[config.mk]
export PLATFORM = asap7
export DESIGN_NAME = muldiv_unit
export DESIGN_NICKNAME = d
export VERILOG_FILES = /design/src/rtl/muldiv_unit.sv
export SDC_FILE = /design/constraint.sdc
export NUM_CORES = 2
export LEC_CHECK = 0
export BUFFER_PORTS_ARGS = -buffer_cell BUFx2_ASAP7_75t_R
export CAP_MARGIN = 20
export CORE_ASPECT_RATIO = 1.1
export CORE_MARGIN = 0.75
export CORE_UTILIZATION = 55
export CORNER = BC
export CTS_CLUSTER_SIZE = 30
export DETAILED_ROUTE_END_ITERATION = 16
export PLACE_DENSITY = 0.73
export SLEW_MARGIN = 5
export SYNTH_ARGS = -nofsm -noshare
export SYNTH_HDL_FRONTEND = slang
export SYNTH_SLANG_ARGS = --single-unit
[constraint.sdc]
# times in ps, capacitances in fF
create_clock -name clk -period 1220 [get_ports clk]
set_input_delay 122 -clock clk [delete_from_list [all_inputs] [get_ports clk]]
set_output_delay 122 -clock clk [all_outputs]
set_load 0.5 [all_outputs]
[src/rtl/muldiv_unit.sv]
// Iterative RV32M/RV64M-style multiply/divide unit: single-cycle product, radix-2 restoring divide.
// Latency: MUL ops done two cycles after accept, divides DATA_W+1 (specials 2 when OPT_FAST_SPECIAL=1).
// No backpressure: start is only sampled in IDLE; flush or rst abandons the op without a done pulse.
module muldiv_unit #(
  parameter int DATA_W           = 32,
  parameter bit OPT_FAST_SPECIAL = 1'b1
) (
  input  logic              clk,
  input  logic              rst,
  input  logic              start,
  input  logic [2:0]        funct3,
  input  logic [DATA_W-1:0] src1,
  input  logic [DATA_W-1:0] src2,
  input  logic              flush,
  output logic              busy,
  output logic              done,
  output logic [DATA_W-1:0] result
);

  localparam int CNT_W = $clog2(DATA_W) + 1;
  localparam logic [DATA_W-1:0] MOST_NEG = {1'b1, {(DATA_W-1){1'b0}}};

  typedef enum logic [1:0] {S_IDLE, S_MUL, S_DIV, S_DONE} state_t;

  state_t             state_q, state_d;
  logic [2:0]         op_q, op_d;
  logic [DATA_W-1:0]  a_q, a_d;        // raw src1 (multiplicand, special-case results)
  logic [DATA_W-1:0]  b_q, b_d;        // raw src2 (multiplier)
  logic [DATA_W-1:0]  quo_q, quo_d;    // dividend magnitude shifting out, quotient shifting in
  logic [DATA_W-1:0]  rem_q, rem_d;    // partial remainder
  logic [DATA_W-1:0]  dvs_q, dvs_d;    // divisor magnitude
  logic [CNT_W-1:0]   cnt_q, cnt_d;
  logic               qneg_q, qneg_d;  // negate quotient at the end
  logic               rneg_q, rneg_d;  // negate remainder at the end
  logic               dz_q, dz_d;      // divide by zero
  logic               spec_q, spec_d;  // divide by zero or signed overflow
  logic [DATA_W-1:0]  result_q, result_d;

  // Operand decode at accept time: magnitudes and special-case detection for divides
  logic               div_signed, sign1, sign2, src2_zero, div_ovf;
  logic [DATA_W-1:0]  mag1, mag2;
  assign div_signed = ~funct3[0];
  assign sign1      = div_signed & src1[DATA_W-1];
  assign sign2      = div_signed & src2[DATA_W-1];
  assign mag1       = sign1 ? -src1 : src1;
  assign mag2       = sign2 ? -src2 : src2;
  assign src2_zero  = (src2 == '0);
  assign div_ovf    = div_signed && (src1 == MOST_NEG) && (src2 == '1);

  // Multiply: sign-extend both operands to 2*DATA_W so one unsigned multiplier covers all signedness mixes
  logic                a_sgn, b_sgn;
  logic [2*DATA_W-1:0] a_ext, b_ext, prod;
  logic [DATA_W-1:0]   mul_res;
  assign a_sgn   = (op_q == 3'b001) || (op_q == 3'b010);
  assign b_sgn   = (op_q == 3'b001);
  assign a_ext   = {{DATA_W{a_sgn & a_q[DATA_W-1]}}, a_q};
  assign b_ext   = {{DATA_W{b_sgn & b_q[DATA_W-1]}}, b_q};
  assign prod    = a_ext * b_ext;
  assign mul_res = (op_q == 3'b000) ? prod[DATA_W-1:0] : prod[2*DATA_W-1:DATA_W];

  // One restoring step; bit DATA_W of the difference is the borrow whenever the divisor is nonzero
  logic [DATA_W:0]    rem_sh, rem_sub;
  logic               ge;
  logic [DATA_W-1:0]  rem_nx, quo_nx, q_fin, r_fin, div_res;
  assign rem_sh  = {rem_q, quo_q[DATA_W-1]};
  assign rem_sub = rem_sh - {1'b0, dvs_q};
  assign ge      = ~rem_sub[DATA_W];
  assign rem_nx  = ge ? rem_sub[DATA_W-1:0] : rem_sh[DATA_W-1:0];
  assign quo_nx  = {quo_q[DATA_W-2:0], ge};
  assign q_fin   = spec_q ? (dz_q ? '1 : a_q) : (qneg_q ? -quo_nx : quo_nx);
  assign r_fin   = spec_q ? (dz_q ? a_q : '0) : (rneg_q ? -rem_nx : rem_nx);
  assign div_res = op_q[1] ? r_fin : q_fin;

  // Next-state and datapath control; flush overrides everything and leaves result untouched
  always_comb begin
    state_d  = state_q;
    op_d     = op_q;
    a_d      = a_q;
    b_d      = b_q;
    quo_d    = quo_q;
    rem_d    = rem_q;
    dvs_d    = dvs_q;
    cnt_d    = cnt_q;
    qneg_d   = qneg_q;
    rneg_d   = rneg_q;
    dz_d     = dz_q;
    spec_d   = spec_q;
    result_d = result_q;
    case (state_q)
      S_IDLE: begin
        if (start && !flush) begin
          op_d    = funct3;
          a_d     = src1;
          b_d     = src2;
          quo_d   = mag1;
          dvs_d   = mag2;
          rem_d   = '0;
          cnt_d   = '0;
          qneg_d  = sign1 ^ sign2;
          rneg_d  = sign1;
          dz_d    = src2_zero;
          spec_d  = src2_zero | div_ovf;
          state_d = funct3[2] ? S_DIV : S_MUL;
        end
      end
      S_MUL: begin
        result_d = mul_res;
        state_d  = S_DONE;
      end
      S_DIV: begin
        if (OPT_FAST_SPECIAL && spec_q) begin
          result_d = div_res;
          state_d  = S_DONE;
        end else begin
          rem_d = rem_nx;
          quo_d = quo_nx;
          cnt_d = cnt_q + CNT_W'(1);
          if (cnt_q == CNT_W'(DATA_W - 1)) begin
            result_d = div_res;
            state_d  = S_DONE;
          end
        end
      end
      S_DONE:  state_d = S_IDLE;
      default: state_d = S_IDLE;
    endcase
    if (flush) begin
      state_d  = S_IDLE;
      result_d = result_q;
    end
  end

  // State and datapath registers, all cleared by the asynchronous reset
  always_ff @(posedge clk or posedge rst) begin
    if (rst) begin
      state_q  <= S_IDLE;
      op_q     <= '0;
      a_q      <= '0;
      b_q      <= '0;
      quo_q    <= '0;
      rem_q    <= '0;
      dvs_q    <= '0;
      cnt_q    <= '0;
      qneg_q   <= 1'b0;
      rneg_q   <= 1'b0;
      dz_q     <= 1'b0;
      spec_q   <= 1'b0;
      result_q <= '0;
    end else begin
      state_q  <= state_d;
      op_q     <= op_d;
      a_q      <= a_d;
      b_q      <= b_d;
      quo_q    <= quo_d;
      rem_q    <= rem_d;
      dvs_q    <= dvs_d;
      cnt_q    <= cnt_d;
      qneg_q   <= qneg_d;
      rneg_q   <= rneg_d;
      dz_q     <= dz_d;
      spec_q   <= spec_d;
      result_q <= result_d;
    end
  end

  assign busy   = (state_q != S_IDLE);
  assign done   = (state_q == S_DONE);
  assign result = result_q;

endmodule

==> results by group <==
Logic synthesis
  • Synth cell types: 50
  • Ys async rst share: 100%
  • Gate Count Post-Synth: 7,482
  • Mapped Area: 814 um2
  • Avg Inst Size Synth: 0.109 um2
  • Post-synth top flop: DFFASRHQNx1
  • Synth warnings: 1
  • #FFs+latches synth: 206
  • Seq/Total Area, Yosys: 9.59%

Route
  • Routed vias/inst: 7.79
  • Detail Route Antenna Nets: 0
  • DRT iter0 DRCs: 1,640
  • Routed WL: 21,500 um
  • Drt pass-1 iters: 5
  • Vias post-DR: 61,081
  • DRC violations left: 0
  • WL/cell: 2.75 um

Clocking
  • Clk root buf: BUFx8
  • CTS-repair resized insts: 0
  • Maximum clock path buffer count: 3
  • CTS Buf Count: 12
  • Reg clk slew, reported paths: 16 ps
  • Post-CTS Setup Bufs: 0
  • Skew-Pair Late Insertion Delay: 67 ps
  • Cts hold-fix bufs: 0
  • CTS tree: built
  • Clock Sink Count: 206
  • # H-tree levels: 1

Die
  • Die Width: 38.2 um
  • Die height: 41.9 um
  • DIE AREA: 1600 um2
  • Core area: 1480 um2
  • Initial Utilization: 55.2%
  • Num ports: 105
  • FP Rows: 149

Timing
  • Pins over their slew limit: 0
  • Setup Skew: 8.67 ps
  • Setup violators final: 0
  • PnR worst setup slack: 235 ps
  • Worst slew pin tran: 248 ps
  • RSZ-0062 raised after global routing: false
  • Fin crit share: 80.7%
  • Tmin final: 985 ps
  • Fmax: 1020 MHz
  • Rel. slew slack: 22.5%
  • Sum of negative setup slack: 0 ps
  • Fin Hold WS: 39.1 ps
  • Final Hold Vio Count: 0

GRT
  • Largest net degree at the start of global routing: 79
  • GR Util M2: 35.3%
  • First-pass GRT wire length: 32,400 um
  • Most used routing layer: M2
  • Gr usage total: 16.2%
  • GR Layer Usage M4: 4.78%
  • M3 Resource Use GR: 35.2%
  • Number of global-route vias before repair: 57,429
  • Remaining global-route overflow: 0

Placement
  • Gpl congestion: 0.672
  • I/O Buffers: 104
  • Dpl ws: 252 ps
  • Hpwl dp: 17,400 um
  • Dpl cells: 7,822

Setup path
  • Crit path buf inv count: 6
  • Setup crit end kind: flip-flop
  • Arrival time of the worst setup path: 1040 ps
  • CP max stage delay: 114 ps
  • Critical Path Stages: 35
  • Slowest CP cell: DFFASRHQNx1
  • Critical-path maximum fanout: 21
  • Crit start category: flip-flop
  • Crit Path Class: reg -> reg
  • Worst path top cell family by delay: compound AO/OA/AOI/OAI gates
  • Worst R2R Path Depth: 35
  • Worst path required time: 1275 ps

Min path
  • Worst Hold Class: reg -> reg
  • Worst hold stages: 1

Finish
  • Diodes inserted: 0
  • Final #Nets: 8,559
  • Non-filler cells in the finished layout: 7,842
  • Layout area overhead: 1.21%
  • Share of cells above drive strength 1: 21.8%

Job
  • Max Cap Viol: 0

Status
  • Status: completed
## layer usage
layer | vias up | wire length [um]
M1 | 19925 | -
M2 | 35186 | 6030
M3 | 5463 | 11200
M4 | 479 | 3450
M5 | 22 | 771
M6 | 6 | 32
M7 | - | 23
## worst register-to-register path, delay by kind of cell, from the launching register on
kind            cells  stage delay (ps)
flops               1              114
buf+inv             6              125
fa+ha+maj           8              275
simple gates        6              117
compound gates     13              291
xor+xnor            2               54
## flip-flops by register name, summed over array words and instances (netlist names)
name / flops
dvs_q: 31
state_q: 2
dz_q: 1
quo_q: 32
op_q: 3
spec_q: 1
rem_q: 32
cnt_q: 6
result: 32
rneg_q: 1
a_q: 32
qneg_q: 1
b_q: 32
## logic make-up after synthesis
family | after synthesis | share of synthesized area (%)
compound gates | 957 | 13.4
xor+xnor | 537 | 10.6
fa+ha+maj | 1132 | 27.4
buf+inv | 2454 | 14.8
flops | 206 | 9.59
other cells | 1 | 0.00537
simple gates | 2195 | 24.2
## area by class of cell
type	count	area [um2]
clock buffers	19	4.53
fillers	7967	651
tie cells	206	9.01
repair buffers	211	18.1
inverters	2005	87.7
clock inverters	1	0.0729
well taps	373	10.9
multi-input cells	4821	616
flip-flops and latches	206	78.1
## metrics by stage
stage,cell area (um2),util (%)
2_1_floorplan,823,-
3_3_place_gp,819,55.5
3_5_place_dp,820,55.6
4_1_cts,824,55.9
5_1_grt,824,55.9
6_report,824,55.9
## synth_stat cells (2+ instances only)
master       instances  area, um2
AND2x2             187       16.4
AND3x1             175       15.3
AND4x1              49       5.00
AND4x2               2      0.233
AND5x1              23       2.68
AO211x2             10       2.33
AO21x1             267       23.4
AO221x1             35       5.10
AO222x2              2      0.350
AO22x1              16       2.10
AO31x2              12       2.80
AO32x1              71       8.28
AOI211x1            19       3.32
AOI21x1             60       7.00
AOI221x1             7       1.43
AOI22x1             19       2.77
BUFx2              445       32.4
BUFx3                3      0.262
DFFASRHQNx1        206       78.1
FAx1              1025        209
INVx1             2004       87.7
MAJx2              107       14.0
NAND2x1            227       19.9
NAND3x1             11       1.76
NOR2x1            1093       95.6
NOR3x1              14       2.25
OA211x2             93       10.8
OA21x2             216       22.0
OA222x2              3      0.525
OA22x2               7       1.02
OA31x2              12       2.62
OA33x2               2      0.292
OAI21x1             75       8.75
OAI22x1             28       4.08
OR2x2              184       16.1
OR3x1              165       14.4
OR3x2                6      0.612
OR3x4                4      0.525
OR4x1               25       2.55
OR4x2                3      0.350
OR5x1               26       3.03
XNOR2x2            297       47.6
XOR2x2             240       38.5
## final timing paths
| check | end | slack (ps) | start |
|---|---|---|---|
| worst max-delay path | result[30] | 235 | a_q[4] |
| worst min-delay path | result[0] | 39 | result[0] |
| worst max register to register | result[30] | 235 | a_q[4] |
| min in group asynchronous | cnt_q[1] | 77 | rst |
| worst min register to register | result[0] | 39 | result[0] |
| max in group asynchronous | rem_q[7] | 914 | rst |
## placed cells by master, fill, tap and decap left out, types with 175 or more instances in the layout
cell type	netlist	routed
INVx1	2004	2003
NOR2x1	1093	1093
FAx1	1025	1025
XNOR2x2	297	297
AO21x1	267	267
XOR2x2	240	240
NAND2x1	227	227
OA21x2	216	216
DFFASRHQNx1	206	206
TIEHIx1	1	206
AND2x2	187	187
OR2x2	184	184
AND3x1	175	175
Power is left out: the tool's default activity adds up to more than one toggle a clock period on the data nets, which glitch-free logic cannot reach.
